### config.mk
export PLATFORM = asap7
export DESIGN_NAME = uart_rx_gen
export DESIGN_NICKNAME = d
export VERILOG_FILES = /design/src/rtl/uart_pkg.sv /design/src/rtl/uart_bit_sampler.sv /design/src/rtl/uart_rx_gen.sv
export SDC_FILE = /design/constraint.sdc
export NUM_CORES = 1
export LEC_CHECK = 0
export BUFFER_PORTS_ARGS = -buffer_cell BUFx3_ASAP7_75t_R
export CAP_MARGIN = 20
export CORE_MARGIN = 1
export CORE_UTILIZATION = 25
export CORNER = BC
export CTS_BUF_LIST = BUFx4_ASAP7_75t_R BUFx8_ASAP7_75t_R BUFx16f_ASAP7_75t_R
export DETAILED_ROUTE_END_ITERATION = 8
export PLACE_DENSITY = 0.49
export SLEW_MARGIN = 20
export SYNTH_ARGS = -nofsm -noshare
export SYNTH_HDL_FRONTEND = slang
export SYNTH_SLANG_ARGS = --single-unit
export TNS_END_PERCENT = 10
### constraint.sdc
# times in ps, capacitances in fF
create_clock -name clk -period 501 [get_ports clk]
set_input_delay 75.15 -clock clk [delete_from_list [all_inputs] [get_ports clk]]
set_output_delay 75.15 -clock clk [all_outputs]
set_load 1 [all_outputs]
### src/rtl/uart_pkg.sv
// Shared types, default parameter values and parity helper for the UART receiver.
package uart_pkg;

  localparam int DEF_DATA_BITS  = 8;
  localparam int DEF_OVERSAMPLE = 16;

  typedef enum logic [2:0] {
    IDLE   = 3'd0,
    START  = 3'd1,
    DATA   = 3'd2,
    PARITY = 3'd3,
    STOP   = 3'd4
  } rx_state_t;

  // Narrower payloads are zero-extended by the caller, which leaves the XOR unchanged.
  function automatic logic xor_reduce8(input logic [7:0] value);
    return ^value;
  endfunction

endpackage

### src/rtl/uart_bit_sampler.sv
// Per-bit tick counter and zero-vote counter; flags the last tick of a bit and its voted value.
module uart_bit_sampler
  import uart_pkg::*;
#(
  parameter int OVERSAMPLE = DEF_OVERSAMPLE
) (
  input  logic clk,
  input  logic rst,
  input  logic tick,
  input  logic run,
  input  logic rxd,
  output logic bit_done,
  output logic bit_val
);

  localparam int CW = $clog2(OVERSAMPLE) + 1;

  logic [CW-1:0] tick_cnt;
  logic [CW-1:0] zero_cnt;
  logic [CW-1:0] zero_sum;
  logic          last_tick;

  // Vote including the current sample, so the final tick of a bit counts too
  always_comb begin
    zero_sum  = zero_cnt + {{(CW-1){1'b0}}, ~rxd};
    last_tick = (tick_cnt == CW'(OVERSAMPLE - 1));
    bit_done  = tick & run & last_tick;
    bit_val   = (zero_sum > CW'(OVERSAMPLE / 2)) ? 1'b0 : 1'b1;
  end

  // Counters advance only on oversample ticks and restart at every bit boundary
  always_ff @(posedge clk) begin
    if (rst) begin
      tick_cnt <= '0;
      zero_cnt <= '0;
    end else if (tick && run) begin
      if (last_tick) begin
        tick_cnt <= '0;
        zero_cnt <= '0;
      end else begin
        tick_cnt <= tick_cnt + CW'(1);
        zero_cnt <= zero_sum;
      end
    end
  end

endmodule

### src/rtl/uart_rx_gen.sv
// Oversampling UART receiver: synchroniser, frame FSM, optional parity and sticky status flags.
module uart_rx_gen
  import uart_pkg::*;
#(
  parameter int DATA_BITS  = DEF_DATA_BITS,
  parameter int OVERSAMPLE = DEF_OVERSAMPLE,
  parameter int PARITY_EN  = 0,
  parameter int PARITY_ODD = 0
) (
  input  logic                 clk,
  input  logic                 rst,
  input  logic                 r_enable,
  input  logic                 rxd,
  input  logic                 rec_enable,
  output logic [DATA_BITS-1:0] data,
  output logic                 rda,
  output logic                 parity_err,
  output logic                 frame_err,
  output logic                 overrun
);

  localparam int IW        = $clog2(DATA_BITS) + 1;
  localparam bit USE_PAR   = (PARITY_EN != 0);
  localparam bit ODD_SENSE = (PARITY_ODD != 0);

  logic                 rxd_meta;
  logic                 rxd_sync;
  rx_state_t            state;
  rx_state_t            state_next;
  logic [IW-1:0]        bit_idx;
  logic [IW-1:0]        bit_idx_next;
  logic [DATA_BITS-1:0] shift;
  logic [DATA_BITS-1:0] shift_next;
  logic                 par_cand;
  logic                 par_cand_next;
  logic                 run;
  logic                 bit_done;
  logic                 bit_val;
  logic                 done;

  // Two-flop synchroniser for the asynchronous serial line
  always_ff @(posedge clk) begin
    if (rst) begin
      rxd_meta <= 1'b1;
      rxd_sync <= 1'b1;
    end else begin
      rxd_meta <= rxd;
      rxd_sync <= rxd_meta;
    end
  end

  // The idle tick that sees a low line is already the first tick of the start bit
  assign run = (state != IDLE) | ~rxd_sync;

  uart_bit_sampler #(
    .OVERSAMPLE(OVERSAMPLE)
  ) u_sampler (
    .clk      (clk),
    .rst      (rst),
    .tick     (r_enable),
    .run      (run),
    .rxd      (rxd_sync),
    .bit_done (bit_done),
    .bit_val  (bit_val)
  );

  // Frame sequencing: next state, shift register, bit index and parity candidate
  always_comb begin
    state_next    = state;
    bit_idx_next  = bit_idx;
    shift_next    = shift;
    par_cand_next = par_cand;
    done          = 1'b0;
    case (state)
      IDLE: begin
        if (r_enable && !rxd_sync) state_next = START;
        else                       state_next = IDLE;
      end
      START: begin
        if (bit_done) state_next = bit_val ? IDLE : DATA;
        else          state_next = START;
      end
      DATA: begin
        if (bit_done) begin
          shift_next = {bit_val, shift[DATA_BITS-1:1]};
          if (bit_idx == IW'(DATA_BITS - 1)) begin
            bit_idx_next = '0;
            state_next   = USE_PAR ? PARITY : STOP;
          end else begin
            bit_idx_next = bit_idx + IW'(1);
            state_next   = DATA;
          end
        end else begin
          state_next = DATA;
        end
      end
      PARITY: begin
        if (bit_done) begin
          par_cand_next = (xor_reduce8(8'(shift)) ^ bit_val) != ODD_SENSE;
          state_next    = STOP;
        end else begin
          state_next = PARITY;
        end
      end
      STOP: begin
        if (bit_done) begin
          done       = 1'b1;
          state_next = IDLE;
        end else begin
          state_next = STOP;
        end
      end
      default: state_next = IDLE;
    endcase
  end

  // Frame state registers move only on oversample ticks
  always_ff @(posedge clk) begin
    if (rst) begin
      state    <= IDLE;
      bit_idx  <= '0;
      shift    <= '0;
      par_cand <= 1'b0;
    end else if (r_enable) begin
      state    <= state_next;
      bit_idx  <= bit_idx_next;
      shift    <= shift_next;
      par_cand <= par_cand_next;
    end
  end

  // Completion outranks the consumer acknowledge arriving in the same cycle
  always_ff @(posedge clk) begin
    if (rst) begin
      data       <= '0;
      rda        <= 1'b0;
      parity_err <= 1'b0;
      frame_err  <= 1'b0;
      overrun    <= 1'b0;
    end else if (done) begin
      data       <= shift;
      rda        <= 1'b1;
      frame_err  <= ~bit_val;
      parity_err <= USE_PAR ? par_cand : 1'b0;
      overrun    <= rec_enable ? 1'b0 : (overrun | rda);
    end else if (rec_enable) begin
      rda        <= 1'b0;
      parity_err <= 1'b0;
      frame_err  <= 1'b0;
      overrun    <= 1'b0;
    end
  end

endmodule
### asap7_excerpts/config.mk
# From asap7/config.mk (excerpt)
# The design's config.mk overrides what is set with ?=.
export DONT_USE_CELLS          = *x1p*_ASAP7* *xp*_ASAP7*
export DONT_USE_CELLS          += SDF* ICG*
export MIN_ROUTING_LAYER       ?= M2
export MIN_CLK_ROUTING_LAYER   ?= M4
export MAX_ROUTING_LAYER       ?= M7
### asap7_excerpts/tech.lef
# From asap7/lef/asap7_tech_1x_201209.lef (excerpt)
LAYER M2
  TYPE ROUTING ;
  DIRECTION HORIZONTAL ;
  WIDTH 0.018 ;
  PITCH 0.045 0.036 ;
END M2
LAYER M3
  TYPE ROUTING ;
  DIRECTION VERTICAL ;
  PITCH 0.036 ;
  WIDTH 0.018 ;
END M3
LAYER M4
  TYPE ROUTING ;
  DIRECTION HORIZONTAL ;
  PITCH 0.048 ;
  WIDTH 0.024 ;
END M4
LAYER M5
  TYPE ROUTING ;
  DIRECTION VERTICAL ;
  PITCH 0.048 ;
  WIDTH 0.024 ;
END M5
LAYER M6
  TYPE ROUTING ;
  DIRECTION HORIZONTAL ;
  PITCH 0.064 ;
  WIDTH 0.032 ;
END M6
LAYER M7
  TYPE ROUTING ;
  DIRECTION VERTICAL ;
  PITCH 0.064 ;
  WIDTH 0.032 ;
  TYPE ROUTING ;
  DIRECTION VERTICAL ;
END M7
# From asap7/lef/asap7sc7p5t_28_R_1x_220121a.lef (excerpt)
SITE asap7sc7p5t
  CLASS CORE ;
  SIZE 0.054 BY 0.270 ;
END asap7sc7p5t
### asap7_excerpts/setRC.tcl
# From asap7/setRC.tcl (excerpt)
# Resistance in kohm and capacitance in fF, per um of wire. Final timing uses extracted values instead.
set_layer_rc -layer M2 -resistance 4.62311E-02 -capacitance 1.84542E-01
set_layer_rc -layer M3 -resistance 3.63251E-02 -capacitance 1.53955E-01
set_layer_rc -layer M4 -resistance 2.03083E-02 -capacitance 1.89434E-01
set_layer_rc -layer M5 -resistance 1.93005E-02 -capacitance 1.71593E-01
set_layer_rc -layer M6 -resistance 1.18619E-02 -capacitance 1.76146E-01
set_layer_rc -layer M7 -resistance 1.25311E-02 -capacitance 1.47030E-01
set_wire_rc -signal -resistance 3.23151E-02 -capacitance 1.73323E-01
set_wire_rc -clock -resistance 5.13971E-02 -capacitance 1.44549E-01
### asap7_excerpts/cells.lib
/* Excerpt of the cell library that the flow read, with its values unchanged. Cells: for some kinds
   of gate, the type with the most instances after synthesis (run 1). Some cells of the worst setup
   path after layout (run 1) are included. Delay tables are given for some arcs of that path, cut to
   the rows and columns near its slews and loads. The other tables are samples, cut to their first
   index points. Units and nominal conditions, the same in each file, are given once. Everything
   else is left out. */
/* asap7/lib/NLDM/asap7sc7p5t_AO_RVT_FF_nldm_211120.lib.gz */
library (asap7sc7p5t_AO_RVT_FF_nldm_211120) {
  delay_model : table_lookup;
  capacitive_load_unit (1,ff);
  leakage_power_unit : "1pW";
  time_unit : "1ps";
  voltage_unit : "1V";
  input_threshold_pct_fall : 50;
  input_threshold_pct_rise : 50;
  nom_temperature : 0;
  nom_voltage : 0.77;
  output_threshold_pct_fall : 50;
  output_threshold_pct_rise : 50;
  slew_lower_threshold_pct_fall : 10;
  slew_lower_threshold_pct_rise : 10;
  slew_upper_threshold_pct_fall : 90;
  slew_upper_threshold_pct_rise : 90;
  operating_conditions (PVT_0P77V_0C) {
    process : 1;
    temperature : 0;
    voltage : 0.77;
  }
  lu_table_template (delay_template_7x7_x1) {
    variable_1 : input_net_transition;
    variable_2 : total_output_net_capacitance;
  }
  cell (AO21x1_ASAP7_75t_R) {
    area : 0.08748;
    pin (Y) {
      direction : output;
      function : "(A1 * A2) + (B)";
      max_capacitance : 46.08;
      timing () {
        related_pin : "A2";
        timing_sense : positive_unate;
        timing_type : combinational;
        cell_rise (delay_template_7x7_x1) {
          index_1 ("80, 160");
          index_2 ("0.72, 1.44");
          values ( \
            "22.2918, 24.644", \
            "26.7957, 29.3292" \
          );
        }
      }
    }
    pin (A1) {
      direction : input;
      capacitance : 0.620008;
    }
    pin (A2) {
      direction : input;
      capacitance : 0.634173;
    }
    pin (B) {
      direction : input;
      capacitance : 0.634463;
    }
  }
}
/* asap7/lib/NLDM/asap7sc7p5t_INVBUF_RVT_FF_nldm_220122.lib.gz */
library (asap7sc7p5t_INVBUF_RVT_FF_nldm_211120) {
  lu_table_template (delay_template_7x7_x1) {
    variable_1 : input_net_transition;
    variable_2 : total_output_net_capacitance;
  }
  cell (INVx1_ASAP7_75t_R) {
    area : 0.04374;
    leakage_power () {
      value : 32.6162;
    }
    pin (Y) {
      direction : output;
      function : "!A";
      max_capacitance : 46.08;
      timing () {
        related_pin : "A";
        timing_sense : negative_unate;
        timing_type : combinational;
        cell_rise (delay_template_7x7_x1) {
          index_1 ("40, 80");
          index_2 ("2.88, 5.76, 11.52");
          values ( \
            "21.4407, 30.6086, 45.8807", \
            "28.861, 41.2033, 59.6935" \
          );
        }
      }
    }
    pin (A) {
      direction : input;
      capacitance : 0.683716;
    }
  }
}
/* asap7/lib/NLDM/asap7sc7p5t_OA_RVT_FF_nldm_211120.lib.gz */
library (asap7sc7p5t_OA_RVT_FF_nldm_211120) {
  lu_table_template (delay_template_7x7_x1) {
    variable_1 : input_net_transition;
    variable_2 : total_output_net_capacitance;
  }
  cell (OA211x2_ASAP7_75t_R) {
    area : 0.11664;
    leakage_power () {
      value : 109.87;
    }
    pin (Y) {
      direction : output;
      function : "(A1 * B * C) + (A2 * B * C)";
      max_capacitance : 92.16;
    }
    pin (A1) {
      direction : input;
      capacitance : 0.541166;
    }
    pin (A2) {
      direction : input;
      capacitance : 0.570419;
    }
    pin (B) {
      direction : input;
      capacitance : 0.437017;
    }
    pin (C) {
      direction : input;
      capacitance : 0.447261;
    }
  }
  cell (OA31x2_ASAP7_75t_R) {
    area : 0.2187;
    pin (Y) {
      direction : output;
      function : "(A1 * B1) + (A2 * B1) + (A3 * B1)";
      max_capacitance : 92.16;
      timing () {
        related_pin : "A2";
        timing_sense : positive_unate;
        timing_type : combinational;
        cell_rise (delay_template_7x7_x1) {
          index_1 ("20, 40");
          index_2 ("2.88, 5.76, 11.52");
          values ( \
            "26.425, 31.002, 39.1537", \
            "31.4174, 36.0283, 44.1448" \
          );
        }
      }
    }
    pin (A1) {
      direction : input;
      capacitance : 0.976859;
    }
    pin (A2) {
      direction : input;
      capacitance : 0.981166;
    }
    pin (A3) {
      direction : input;
      capacitance : 1.15869;
    }
    pin (B1) {
      direction : input;
      capacitance : 0.556164;
    }
  }
}
/* asap7/lib/NLDM/asap7sc7p5t_SIMPLE_RVT_FF_nldm_211120.lib.gz */
library (asap7sc7p5t_SIMPLE_RVT_FF_nldm_250407) {
  lu_table_template (delay_template_7x7) {
    variable_1 : input_net_transition;
    variable_2 : total_output_net_capacitance;
  }
  power_lut_template (power_template_7x7) {
    variable_1 : input_transition_time;
    variable_2 : total_output_net_capacitance;
  }
  cell (AND3x1_ASAP7_75t_R) {
    area : 0.08748;
    pin (Y) {
      direction : output;
      function : "(A * B * C)";
      max_capacitance : 46.08;
      timing () {
        related_pin : "A";
        timing_sense : positive_unate;
        timing_type : combinational;
        cell_rise (delay_template_7x7) {
          index_1 ("10, 20, 40, 80");
          index_2 ("5.76, 11.52, 23.04, 46.08");
          values ( \
            "32.3537, 47.6155, 77.8285, 138.107", \
            "34.9106, 50.1874, 80.3965, 140.697", \
            "38.6268, 53.9673, 84.1819, 144.492", \
            "43.4149, 58.9087, 89.3045, 149.595" \
          );
        }
      }
      timing () {
        related_pin : "C";
        timing_sense : positive_unate;
        timing_type : combinational;
        cell_rise (delay_template_7x7) {
          index_1 ("5, 10");
          index_2 ("0.72, 1.44");
          values ( \
            "17.1344, 19.7394", \
            "17.804, 20.4043" \
          );
        }
      }
    }
    pin (A) {
      direction : input;
      capacitance : 0.653322;
    }
    pin (B) {
      direction : input;
      capacitance : 0.612447;
    }
    pin (C) {
      direction : input;
      capacitance : 0.645417;
    }
  }
  cell (NAND2x1_ASAP7_75t_R) {
    area : 0.08748;
    cell_leakage_power : 73.0228;
    leakage_power () {
      value : 73.0228;
    }
    pin (Y) {
      direction : output;
      function : "(!A) + (!B)";
      max_capacitance : 46.08;
      internal_power () {
        related_pin : "B";
        rise_power (power_template_7x7) {
          index_1 ("5, 10, 20");
          index_2 ("0.72, 1.44");
          values ( \
            "0.258992, 0.283162", \
            "0.236216, 0.257186", \
            "0.228164, 0.240709" \
          );
        }
      }
    }
    pin (A) {
      direction : input;
      capacitance : 1.07898;
    }
    pin (B) {
      direction : input;
      capacitance : 1.08055;
    }
  }
  cell (OR4x1_ASAP7_75t_R) {
    area : 0.10206;
    cell_leakage_power : 68.2901;
    leakage_power () {
      value : 68.2901;
    }
    pin (Y) {
      direction : output;
      function : "(A) + (B) + (C) + (D)";
      max_capacitance : 46.08;
    }
    pin (A) {
      direction : input;
      capacitance : 0.65693;
    }
    pin (B) {
      direction : input;
      capacitance : 0.613645;
    }
    pin (C) {
      direction : input;
      capacitance : 0.612334;
    }
    pin (D) {
      direction : input;
      capacitance : 0.630443;
    }
  }
}
/* asap7/lib/NLDM/asap7sc7p5t_SEQ_RVT_FF_nldm_220123.lib */
library (asap7sc7p5t_SEQ_RVT_FF_nldm_220123) {
  lu_table_template (delay_template_7x7) {
    variable_1 : input_net_transition;
    variable_2 : total_output_net_capacitance;
  }
  power_lut_template (passive_power_template_7x1) {
    variable_1 : input_transition_time;
  }
  cell (DFFHQNx1_ASAP7_75t_R) {
    area : 0.2916;
    leakage_power () {
      value : 150.698;
    }
    pin (QN) {
      direction : output;
      function : "IQN";
      max_capacitance : 46.08;
      timing () {
        related_pin : "CLK";
        timing_sense : non_unate;
        timing_type : rising_edge;
        cell_fall (delay_template_7x7) {
          index_1 ("10, 20");
          index_2 ("2.88, 5.76, 11.52");
          values ( \
            "43.095, 51.954, 66.7169", \
            "45.8049, 54.6668, 69.46" \
          );
        }
      }
    }
    pin (CLK) {
      direction : input;
      capacitance : 0.52201;
      internal_power () {
        when : "(!D * !QN)";
        fall_power (passive_power_template_7x1) {
          index_1 ("5, 10, 20");
          values ( \
            "0.729938, 0.724046, 0.718802" \
          );
        }
      }
    }
    pin (D) {
      direction : input;
      capacitance : 0.62135;
    }
    ff (IQN,IQNN) {
      clocked_on : "CLK";
      next_state : "!D";
    }
  }
}
; ---- Word level (Yosys, flattened, before mapping)
; Cells that the tools add are included.
[totals]
ff_bits = 38
latch_bits = 0
ramBits = 0
rom_bits = 0
input_bits = 5
out_inout_bits = 12
elab_cells = 52
mem_count = 0
[op_classes]
addsub = 3
mul = 0
div_mod_pow = 0
order_cmp = 1
n_eq_ne = 6
shifts = 0
mux = 19
n_bitwise = 5
n_reduce_logical = 7
[ops]
columns = operator, n
row1 = one-hot mux 3 bit (5 select lines), 1
row2 = two-way mux 3 bit, 4
row3 = two-way mux 5 bit, 2
row4 = two-way mux 1 bit, 9
row5 = equality test 3 x 2 -> 1 bit (second input constant), 2
row6 = adder 5 x 1 -> 5 bit, 1
row7 = adder 5 x 1 -> 5 bit (second input constant), 1
row8 = equality test 5 x 4 -> 1 bit (second input constant), 1
row9 = > comparator 5 x 4 -> 1 bit (second input constant), 1
row10 = adder 4 x 1 -> 4 bit (second input constant), 1
row11 = equality test 4 x 3 -> 1 bit (second input constant), 1
row12 = two-way mux 2 bit, 2
row13 = two-way mux 4 bit, 1
row14 = equality test 3 x 1 -> 1 bit (second input constant), 1
row15 = equality test 3 bit (second input constant), 1
row16 = logical NOT 3 bit, 1
row17 = AND reduction 3 bit, 1
row18 = nonzero test 3 bit, 1
row19 = bitwise AND 1 bit, 2
row20 = logical AND 1 bit, 2
row21 = bitwise OR 1 bit, 2
row22 = nonzero test 2 bit, 1
row23 = logical NOT 1 bit, 1
row24 = inverter 1 bit, 1

; ---- Depth between registers and ports, before layout
; Gate-level depths: netlist (run 1).
[depth]
ltp_word = 7
depth_mapped = 8
ltp_nobuf = 5

; ---- Hierarchy
; Synthesis (run 1) repeated with hierarchy kept, for this count alone.
[unflattened]
cells_unflattened = 197
area_unflattened_um2 = 26.054
[by_module_without_submodules]
columns = module, instances, cells_each, area_per_inst_um2, seq_area_each_um2
row1 = uart_rx_gen, 1, 139, 18.240, 8.165
row2 = uart_bit_sampler, 1, 58, 7.815, 2.916

; ---- Least setup slack after synthesis (run 1)
; No wires, ideal clock.
[synth_path]
path_kind = input-to-reg
start = input r_enable
end = register u_sampler.tick_cnt[3]
setup_time_ps = 15.0
arrival_time_ps = 217.9
t_required_ps = 486.0
setup_slack_ps = 268.1
stages = 7
path_buffers = 2
path_cell_list = BUFx2 INVx1 AO31x2 BUFx2 OR4x1 XOR2x2 AND2x2
[synth_via]
elab_chain_len = 1
[synth_lines]
columns = element, line_no
row1 = start: declaration, uart_rx_gen.sv:12  ; input logic r_enable,
row2 = logical AND 1 bit, uart_bit_sampler.sv:36  ; end else if (tick && run) begin
row3 = end signal: assignment, uart_bit_sampler.sv:41  ; tick_cnt <= tick_cnt + CW'(1);
row4 = end: declaration, uart_bit_sampler.sv:18  ; logic [CW-1:0] tick_cnt;
; Every way passes these cells.
; A chain may end at the register's enable or synchronous reset.

; ---- Worst setup path after layout (run 1)
[layout_path]
start = register state[2]
end = register overrun
[layout_via]
elab_chain_len = 7
elab_cells_between_ends = 9
classes_between = 1 x eq/ne / 3 x mux / 3 x bitwise / 2 x reduce/logical
[layout_lines]
columns = element, line_no
row1 = start: declaration, uart_rx_gen.sv:28  ; rx_state_t state;
row2 = start signal: assignment, uart_rx_gen.sv:125  ; state <= state_next;
row3 = nonzero test 3 bit, uart_rx_gen.sv:53  ; assign run = (state != IDLE) | ~rxd_sync;
row4 = bitwise OR 1 bit, uart_rx_gen.sv:53
row5 = bitwise AND 1 bit (2 in a row), uart_bit_sampler.sv:27  ; bit_done = tick & run & last_tick;
row6 = two-way mux 1 bit, uart_rx_gen.sv:106  ; if (bit_done) begin
row7 = two-way mux 1 bit *, uart_rx_gen.sv:74  ; case (state)
row8 = two-way mux 1 bit / nonzero test 2 bit (equally long branches), --
row9 = end signal: assignment, uart_rx_gen.sv:145  ; overrun <= rec_enable ? 1'b0 : (overrun | rda);
row10 = end: declaration, uart_rx_gen.sv:19  ; output logic overrun
; Mark *: on every way between the ends. The rest lies on a longest branch, timed or not.

; ---- The excerpt's cells in the synthesized netlist (run 1)
[synth_cell_usage]
columns = cell, n, total_area_um2
row1 = DFFHQNx1, 38, 11.081
row2 = INVx1, 32, 1.400
row3 = NAND2x1, 24, 2.100
row4 = OA211x2, 17, 1.983
row5 = OR4x1, 11, 1.123
row6 = AO21x1, 10, 0.875
row7 = AND3x1, 7, 0.612
row8 = OA31x2, 2, 0.437
row9 = other types (22), 63, 6.648
row10 = all cells, 204, 26.259

; ---- Cell delays on the worst setup path of the routed design (run 1)
; With extracted wires. A load is pins plus wire; the timer also models wire resistance, so a delay can differ from the table's value at that load.
[layout_launch]
path_kind = reg-to-reg
launch_clock_arrival_ps = 40.9
[layout_arcs]
columns = cell, pins, edges, wire_delay_in_ps, input_slew_ps, fanout, output_load_fF, arc_delay_ps
row1 = DFFHQNx1, CLK->QN, rise->fall, 0.0, 16.7, 7, 5.87, 53.5
row2 = INVx1, A->Y, fall->rise, 1.2, 40.5, 5, 4.64, 26.9
row3 = OA31x2, A2->Y, rise->rise, 0.3, 37.3, 8, 7.47, 37.4
row4 = AND3x1, A->Y, rise->rise, 0.2, 28.6, 16, 14.35, 57.3
row5 = AO21x1, A2->Y, rise->rise, 0.9, 93.8, 1, 0.75, 23.2
row6 = AND3x1, C->Y, rise->rise, 0.1, 9.6, 1, 0.70, 17.7
[layout_capture]
arrival_time_ps = 259.5
t_required_ps = 535.6
setup_slack_ps = 276.0

==> results_dict.tcl, run 1 <==
set metrics [dict create \
    synth-seq-cells 38 \
    cts_buffers 5 \
    clockBufferDepth 2 \
    clock-sinks 38 \
    synthTopCellsByArea "DFFHQNx1, NAND2x1, OA211x2" \
    wl_per_cell_um 1.41 \
    gp_congestion 0.511 \
    synth_compound_area_share_pct 20.9 \
    p_clk_share_pct 40.0 \
    via_count 1681 \
    p_int_uw 166 \
    yosysTopAreaCell "DFFHQNx1" \
    dpl.hpwl_um 293 \
    combinationalPowerShare_pct 5.0 \
    dieHeight_um 12.2 \
    die_area_um2 150 \
    place_area_um2 28.6 \
    cellLeakagePower_nw 18.5 \
    coreArea_um2 102 \
    viasPerCell 5.84 \
    synth.net_count 209 \
    switching_power_uw 46.5 \
    synth-simple-area-share_pct 24.5 \
    synth_top_area_share_pct 42.2 \
    drv_slew 0 \
    ys_warn_count 1 \
    fin_tns_setup_ps 0 \
    die_w_um 12.2 \
    row_count 37 \
    cts_tree "done" \
    grt_pass1_vias 1646 \
    routed_wl_um 406 \
    synth_comb_area_leader "simple AND/OR/NAND/NOR gates" \
    crit_path_max_fanout 16 \
    place.port_buffers 15 \
    powerDensity_mw_per_mm2 7200 \
    start_kind "flop" \
    status "completed" \
    synthAdderAreaFrac_pct 0 \
    synthDistinctLibCells 30 \
    syn_to_final_growth_pct 12.3 \
    synthCells 204 \
    cts_setup_buffers 0 \
    cts_resized 0 \
    synthXorXnorAreaFrac_pct 2.44 \
    grt_use_total_pct 3.43 \
    ant_nets 0 \
    grt.overflow.total 0 \
    drtPass1Iterations 2 \
    seq_area_frac_synth_pct 42.2 \
    r2r_setup_slack_ps 276 \
    clk_latency_ps 42 \
    p_sw_share_pct 21.9 \
    num_antenna_cells 0 \
    critical_path.endpoint_type "flop" \
    critPathArrivalTime_ps 260 \
    cts_hold_buf 0 \
    hold_class "reg2reg" \
    finalNonFillerCells 288 \
    synth_area_um2 26.3 \
    rsz0062_at_grt "false" \
    finalSetupViolCount 0 \
    seqPwrFrac_pct 55.0 \
    drc_errors 0 \
    grt_max_degree 33 \
    crit_type "reg2reg" \
    min_period_ps 225 \
    start_util_pct 25.8 \
    postLayoutCellArea_um2 29.5 \
    power_uw 212 \
    finalHoldViolCount 0 \
    clock_skew_ps 2.13 \
    tightest_slew_ps 146 \
    period_share_pct 44.9 \
    place_inst 281 \
    grt_pass1_wl_um 690 \
    final_util_pct 28.9 \
    io_pins 17 \
    path_clk_slew_ps 17 \
    cts_root_buf "BUFx4" \
    synth.avg_cell_area_um2 0.129 \
    first_iter_violations 21 \
    maxCapViolCount 0 \
    maxSlewHeadroom_pct 54.3 \
    crit_required_ps 536 \
    htreeDepth 2 \
    layout.nets 219 \
    ir_worst_vdd_v 0.00192 \
    drive_gt1_share_pct 30.8 \
    max_freq_mhz 4440 \
]
-- worst paths after layout --
path | startpoint | to | cells after the start
worst min-delay path | rxd_meta | rxd_sync | 1
worst min register to register | rxd_meta | rxd_sync | 1
worst max-delay path | state[2] | overrun | 5
worst max register to register | state[2] | overrun | 5
-- worst max-delay path, stage by stage (launching register included) --
cell and delay, ps:
DFFHQNx1 53, INVx1 27, OA31x2 37, AND3x1 57, AO21x1 23, AND3x1 18
-- cells in the final DEF (no fill, tap or decap), types with 2 or more instances in the layout --
cell type,n
OR2x2,4
DFFHQNx1,38
OR4x1,11
INVx1,32
OA21x2,6
BUFx3,15
XOR2x2,2
AND3x1,7
AND2x2,7
OR3x1,4
AND3x2,2
OA211x2,17
OAI21x1,6
AOI21x1,3
AND4x1,2
NAND2x1,24
BUFx4,6
AO21x1,10
OA31x2,2
NOR2x1,6
XNOR2x2,2
-- cell type report --
class	instances	area [um^2]
well taps	74	2.16
multi-input cells	121	12.6
fillers	482	72.5
clock buffers	7	0.933
tie cells	1	0.0437
flip-flops and latches	38	11.1
repair buffers	15	1.31
inverters	32	1.40
-- synthesized netlist by cell type --
master    number
AO21x1        10
AO31x2         1
OR3x1          4
BUFx2          8
AOI21x1        3
NOR2x1         6
OA31x2         2
OA21x2         6
AND5x1         1
TIELOx1        1
XOR2x2         2
BUFx3          2
AND3x2         2
BUFx6f         1
AND3x1         7
OR2x2          4
OA211x2       17
OAI21x1        6
INVx1         32
AOI211x1       1
OR5x1          1
AND4x1         2
OR3x4          1
NAND2x1       24
AND2x2         7
XNOR2x2        2
AO32x1         1
OR4x1         11
DFFHQNx1      38
BUFx12f        1
-- kinds of logic (layout without fill, tap and decap cells) --
group / count (synthesis) / in the layout
AND/OR/NAND/NOR: 70 / 70
AO/OA/AOI/OAI: 47 / 47
buffers and inverters: 44 / 54
flip-flops: 38 / 38
XOR/XNOR: 4 / 4
other: 1 / 1
-- layer usage --
layer  GRT usage (%)  wire length [um]  share of wire [%]  vias to the layer above
M7                 0                 0                  0                        -
M6                 0                 0                  0                        0
M5             0.663                 6                1.5                        0
M4              1.58                26                6.4                       14
M3              6.98               200                 49                       54
M2              7.44               173                 43                      913
M1                 -                 -                  -                      700
-- flip-flops by register name (all words and copies together) (netlist names), 3 cells and up --
name	count
bit_idx	4
data	8
shift	8
state	3
u_sampler.tick_cnt	5
u_sampler.zero_cnt	5
-- per-stage QoR --
stage | setup WS [ps] | hold WS (ps)
after floorplan | 268 | 30.4
after global placement | 258 | 30.8
final | 276 | 29.5
after CTS | 275 | 29.7
after global routing | 264 | 30.8
after detailed placement | 258 | 30.9
-- power groups by stage --
stage | clock, mW | combinational, mW | sequential, mW
global route | 0.0891 | 0.0111 | 0.117
floorplan | 0 | 0.00958 | 0.121
finish | 0.0850 | 0.0105 | 0.117
CTS | 0.0868 | 0.0106 | 0.117
detailed placement | 0 | 0.0105 | 0.121
global placement | 0 | 0.0106 | 0.121
Power figures use the tool's default switching activity.
==> inputs of run 2 (changes only) <==
==> constraint.sdc (replaced) <==
# times in ps, capacitances in fF
create_clock -name clk -period 230 [get_ports clk]
set_input_delay 34.5 -clock clk [delete_from_list [all_inputs] [get_ports clk]]
set_output_delay 34.5 -clock clk [all_outputs]
set_load 1 [all_outputs]
==> run 2 against run 1 <==
Compared with the run above: clock skew grew 0.25 ps; sequential power grew 120%; clock power up 87%; combinational power is 140% higher; utilization rose by 0.40 points; critical endpoint is now bit_idx[3]; largest cell class unchanged.
==> results_dict.tcl, run 2 (synthesis results as in run 1) <==
set metrics [dict create \
    die_w_um 12.2 \
    crit_path_frequent_cell "OR4x1" \
    crit_required_ps 270 \
    drive_gt1_share_pct 32.7 \
    postLayoutCellArea_um2 29.9 \
    drv_slew 0 \
    layout.nets 225 \
    path_cells "OR4x1 -> OR5x1 -> OR2x2 -> OR4x1 -> AND3x2" \
    wl_m3_um 199 \
    ant_nets 0 \
    top_regs "data x8, shift x8" \
    m4_length_um 24 \
    final_util_pct 29.3 \
    place_area_um2 29.1 \
    drc_errors 0 \
    fin_tns_setup_ps 0 \
    grt_pass1_vias 1572 \
    grt_max_degree 22 \
    maxSlewHeadroom_pct 84.8 \
    cellLeakagePower_nw 19.0 \
    grt.overflow.total 0 \
    powerDensity_mw_per_mm2 14600 \
    start_util_pct 25.8 \
    dpl.hpwl_um 302 \
    first_iter_violations 71 \
    critPathArrivalTime_ps 247 \
    die_area_um2 150 \
    cts_setup_buffers 0 \
    clock_skew_ps 2.38 \
    wl_per_cell_um 1.43 \
    crit_path_max_fanout 15 \
    dieHeight_um 12.2 \
    num_antenna_cells 0 \
    finalHoldViolCount 0 \
    cts_resized 0 \
    via_count 1683 \
    finalSetupViolCount 0 \
    syn_to_final_growth_pct 13.9 \
    grt_use_total_pct 3.52 \
    min_period_ps 206 \
    drtPass1Iterations 3 \
    hold_class "in2reg" \
    wirelength_m2_um 189 \
    clockBufferDepth 2 \
    coreArea_um2 102 \
    clk_latency_ps 42 \
    row_count 37 \
    cts_buffers 5 \
    io_pins 17 \
    htreeDepth 2 \
    grt_pass1_wl_um 694 \
    status "completed" \
    maxCapViolCount 0 \
    regArea_um2 11.1 \
    cts_hold_buf 0 \
    tightest_slew_ps 48.6 \
    critical_path.endpoint_type "flop" \
    viasPerCell 5.72 \
    final_cell_mix "DFFHQNx1, INVx1, NAND2x1" \
    slowest_delay_ps 50 \
    fill_cells 469 \
    cts_tree "done" \
    crit_slowest_cell "DFFHQNx1" \
    path_clk_slew_ps 17 \
    clock-sinks 38 \
    power_uw 438 \
    layout_commonest_cell "DFFHQNx1" \
    gp_congestion 0.514 \
    ir_worst_vdd_v 0.00347 \
    period_share_pct 89.7 \
    routed_wl_um 420 \
    max_freq_mhz 4850 \
    cts_root_buf "BUFx4" \
    rsz0062_at_grt "false" \
    start_kind "flop" \
    crit_type "reg2reg" \
    multi_input_area_um2 12.6 \
    place.port_buffers 15 \
]
[run 2: cell count changes in the layout (fill, tap and decap cells not counted), sizes merged]
cell  before  now
BUF       22   27
INV       32   33
[run 2: power by group]
group	total (mW)	internal [mW]	leakage (nW)	switching (mW)
sequential	0.254	0.251	6.21	0.00288
clock	0.159	0.0740	0.582	0.0846
combinational	0.0255	0.0106	12.3	0.0149
[run 2: metrics by stage]
step	setup slack (ps)	cells	hold slack, ps
6_report	23.6	294	4.07
5_1_grt	17.4	294	2.80
2_1_floorplan	19.1	204	30.4
3_3_place_gp	26.1	287	30.5
4_1_cts	24.4	294	4.50
3_5_place_dp	24.1	287	30.8
[run 2: final cells by class]
cell class                 instances  area share [%]
tie                                1           0.146
inverter                          32            4.68
timing repair buffer              21            6.34
clock buffer                       6            2.29
sequential                        38            37.1
multi-input combinational        121            42.0
tap                               74            7.22
clock inverter                     1           0.244
[run 2: path summary, 6_finish.rpt]
| path | from | endpoint | slack [ps] | cells past startpoint |
|---|---|---|---|---|
| setup / recovery | u_sampler.tick_cnt[1] | bit_idx[3] | 24 | 5 |
| hold / removal | rst | u_sampler.zero_cnt[2] | 4 | 2 |
| setup reg to reg | u_sampler.tick_cnt[1] | bit_idx[3] | 24 | 5 |
| hold reg to reg | rxd_meta | rxd_sync | 31 | 1 |
[run 2: per-layer routing]
| metal | vias to the layer above | global-route usage, % | part of all wire [%] |
|---|---|---|---|
| M1 | 712 | - | - |
| M2 | 910 | 8.01 | 45 |
| M3 | 49 | 6.80 | 47 |
| M4 | 12 | 1.58 | 5.7 |
| M5 | 0 | 0.829 | 1.4 |
| M6 | 0 | 0 | 0 |
| M7 | - | 0 | 0 |
[run 2: worst max-delay path, delay by kind of cell (launching register included)]
kind | cells | cell delay [ps]
flops | 1 | 50
simple gates | 5 | 153
==> inputs of run 3 (changes only) <==
--- a/config.mk
+++ b/config.mk
@@ -12,9 +12,11 @@
 export CORNER = BC
 export CTS_BUF_LIST = BUFx4_ASAP7_75t_R BUFx8_ASAP7_75t_R BUFx16f_ASAP7_75t_R
 export DETAILED_ROUTE_END_ITERATION = 8
-export PLACE_DENSITY = 0.49
+export PLACE_DENSITY = 0.44
 export SLEW_MARGIN = 20
 export SYNTH_ARGS = -nofsm -noshare
 export SYNTH_HDL_FRONTEND = slang
+export SYNTH_HIERARCHICAL = 1
+export SYNTH_MINIMUM_KEEP_SIZE = 0
 export SYNTH_SLANG_ARGS = --single-unit
 export TNS_END_PERCENT = 10
==> run 3 against run 2 <==
Compared with the run above: die area is 0.65% lower; design area up 0.44%; utilization is 0.29 points higher; global-route usage is essentially flat; synthesized cell count fell by 3.4%; sequential cell count stayed put; final cell count down 0.34%; clock power grew 4%; non-clock buffer count up 5; total power up 1.7%; largest cell class unchanged; count of clock-buffer cells in the layout unchanged; highest routed layer unchanged; worst hold slack improved by 0.46 ps.
==> results_dict.tcl, run 3 <==
set metrics [dict create \
    path_cells "NAND2x2 -> OR3x4 -> NAND2x2 -> NOR3x2 -> INVx1 -> OR4x2 -> BUFx6f -> NAND2x1 -> OA211x2" \
    tightest_slew_ps 112 \
    path_delay_family "simple AND/OR/NAND/NOR gates" \
    synth.net_count 202 \
    hold_class "in2reg" \
    path_buf_inv 2 \
    row_count 37 \
    die_w_um 12.2 \
    coreArea_um2 101 \
    hold_start "rxd" \
    synth-seq-cells 38 \
    place_area_um2 29.1 \
    powerDensity_mw_per_mm2 14800 \
    drive_gt1_share_pct 36.5 \
    io_pins 17 \
    synthArstFlopShare_pct 0 \
    path_clk_slew_ps 17 \
    via_count 1629 \
    synthTopCellsByArea "DFFHQNx1, OA211x2, NAND2x1" \
    crit_type "reg2reg" \
    cts_hold_buf 0 \
    synthDistinctLibCells 34 \
    finalNonFillerCells 293 \
    hold_ws_ps 4.52 \
    maxCapViolCount 0 \
    top_regs "data x8, shift x8" \
    drc_errors 0 \
    yosysMostFrequentCell "DFFHQNx1" \
    place_inst 284 \
    wl_per_cell_um 1.42 \
    fin_tns_setup_ps 0 \
    place.port_buffers 15 \
    grt_pass1_wl_um 689 \
    crit_required_ps 265 \
    finalHoldViolCount 0 \
    cts_root_buf "BUFx4" \
    critPathArrivalTime_ps 253 \
    seq_area_frac_synth_pct 42.5 \
    layout_commonest_cell "DFFHQNx1" \
    power_uw 445 \
    hold_depth 2 \
    drv_slew 0 \
    synth.avg_cell_area_um2 0.132 \
    ys_warn_count 33 \
    status "completed" \
    r2r_end "shift[0]" \
    cts_buffers 5 \
    period_share_pct 94.7 \
    routed_wl_um 416 \
    postLayoutCellArea_um2 30.0 \
    grt_pass1_vias 1530 \
    reg2regPathDepth 9 \
    maxSlewHeadroom_pct 65.1 \
    max_freq_mhz 4590 \
    grt_use_total_pct 3.54 \
    slowest_delay_ps 45 \
    crit_path_max_fanout 10 \
    critical_path.endpoint_type "flop" \
    grt.overflow.total 0 \
    synthCells 197 \
    syn_to_final_growth_pct 15.3 \
    num_antenna_cells 0 \
    final_cell_mix "DFFHQNx1, INVx1, BUFx3" \
    clk_latency_ps 42 \
    r2r_setup_slack_ps 12 \
    finalSetupViolCount 0 \
    yosys_most_used_dff "DFFHQNx1" \
    min_period_ps 218 \
    ir_worst_vdd_v 0.00376 \
    rr_startpoint "state[0]" \
    dieHeight_um 12.2 \
    crit_slowest_cell "DFFHQNx1" \
    cts_resized 0 \
    min_to "rxd_meta" \
    start_kind "flop" \
    rsz0062_at_grt "false" \
    synth_top_cells_by_count "DFFHQNx1, INVx1, NAND2x1, OA211x2, OR3x1" \
    synth_top_area_share_pct 42.5 \
    start_util_pct 25.7 \
    grt_max_degree 26 \
    synth_area_um2 26.1 \
    cellLeakagePower_nw 19.7 \
    ant_nets 0 \
    die_area_um2 149 \
    clock_skew_ps 1.86 \
    first_iter_violations 41 \
    fill_cells 479 \
    cts_setup_buffers 0 \
    clock-sinks 38 \
    gp_congestion 0.549 \
    viasPerCell 5.56 \
    htreeDepth 2 \
    drtPass1Iterations 2 \
    yosysTopAreaCell "DFFHQNx1" \
    crit_path_frequent_cell "NAND2x2" \
    clockBufferDepth 2 \
    layout.nets 223 \
    dpl.hpwl_um 280 \
    cts_tree "done" \
]
run 3: final cells by class:
cell class                      count  area [um^2]  share of cell area, %
Clock buffer                        6        0.685                   2.28
Clock inverter                      2        0.146                  0.485
Inverter                           34         1.52                   5.05
Multi-Input combinational cell    112         12.1                   40.2
Sequential cell                    38         11.1                   36.9
Tap cell                           74         2.16                   7.18
Tie cell                            1       0.0437                  0.146
Timing Repair Buffer               26         2.32                   7.72
run 3: routing by layer:
metal	wire length, um	track usage, %	share of wire, %
M2	190	8.52	46
M3	188	6.23	45
M6	0	0	0
M4	25	1.34	6.0
M7	0	0	0
M5	12	1.33	2.9
run 3: worst max-delay path by stage:
stage / slack (ps) / endpoint / cells past startpoint / startpoint
2_1_floorplan: 0.5 / bit_idx[1] / 10 / state[2]
3_3_place_gp: 12 / bit_idx[1] / 9 / state[0]
3_5_place_dp: 8 / bit_idx[1] / 9 / state[0]
4_1_cts: 12 / bit_idx[1] / 9 / state[0]
5_1_grt: 1 / shift[1] / 9 / state[0]
6_report: 12 / shift[0] / 9 / state[0]
run 3: logic make-up after synthesis:
family | after synthesis | share of synthesized area (%)
DFF | 38 | 42.5
AOI/OAI and AO/OA | 40 | 17.8
other | 1 | 0.168
and+or+nand+nor | 69 | 26.5
xor gates and xnor gates | 3 | 1.90
buffers and inverters | 46 | 11.1
run 3: power by group:
part           switching, mW  total, mW  leakage [nW]  internal [mW]
Clock                 0.0902      0.166         0.631         0.0763
Sequential           0.00168      0.252          6.21          0.250
Combinational         0.0159     0.0270          12.9         0.0111
Total                  0.108      0.445          19.7          0.338
run 3: metrics by stage:
stage / setup WS [ps] / utilization, %
5_1_grt: 1.44 / 29.6
6_report: 12.3 / 29.6
3_3_place_gp: 11.5 / 28.7
3_5_place_dp: 7.91 / 28.7
4_1_cts: 11.7 / 29.5
2_1_floorplan: 0.538 / -
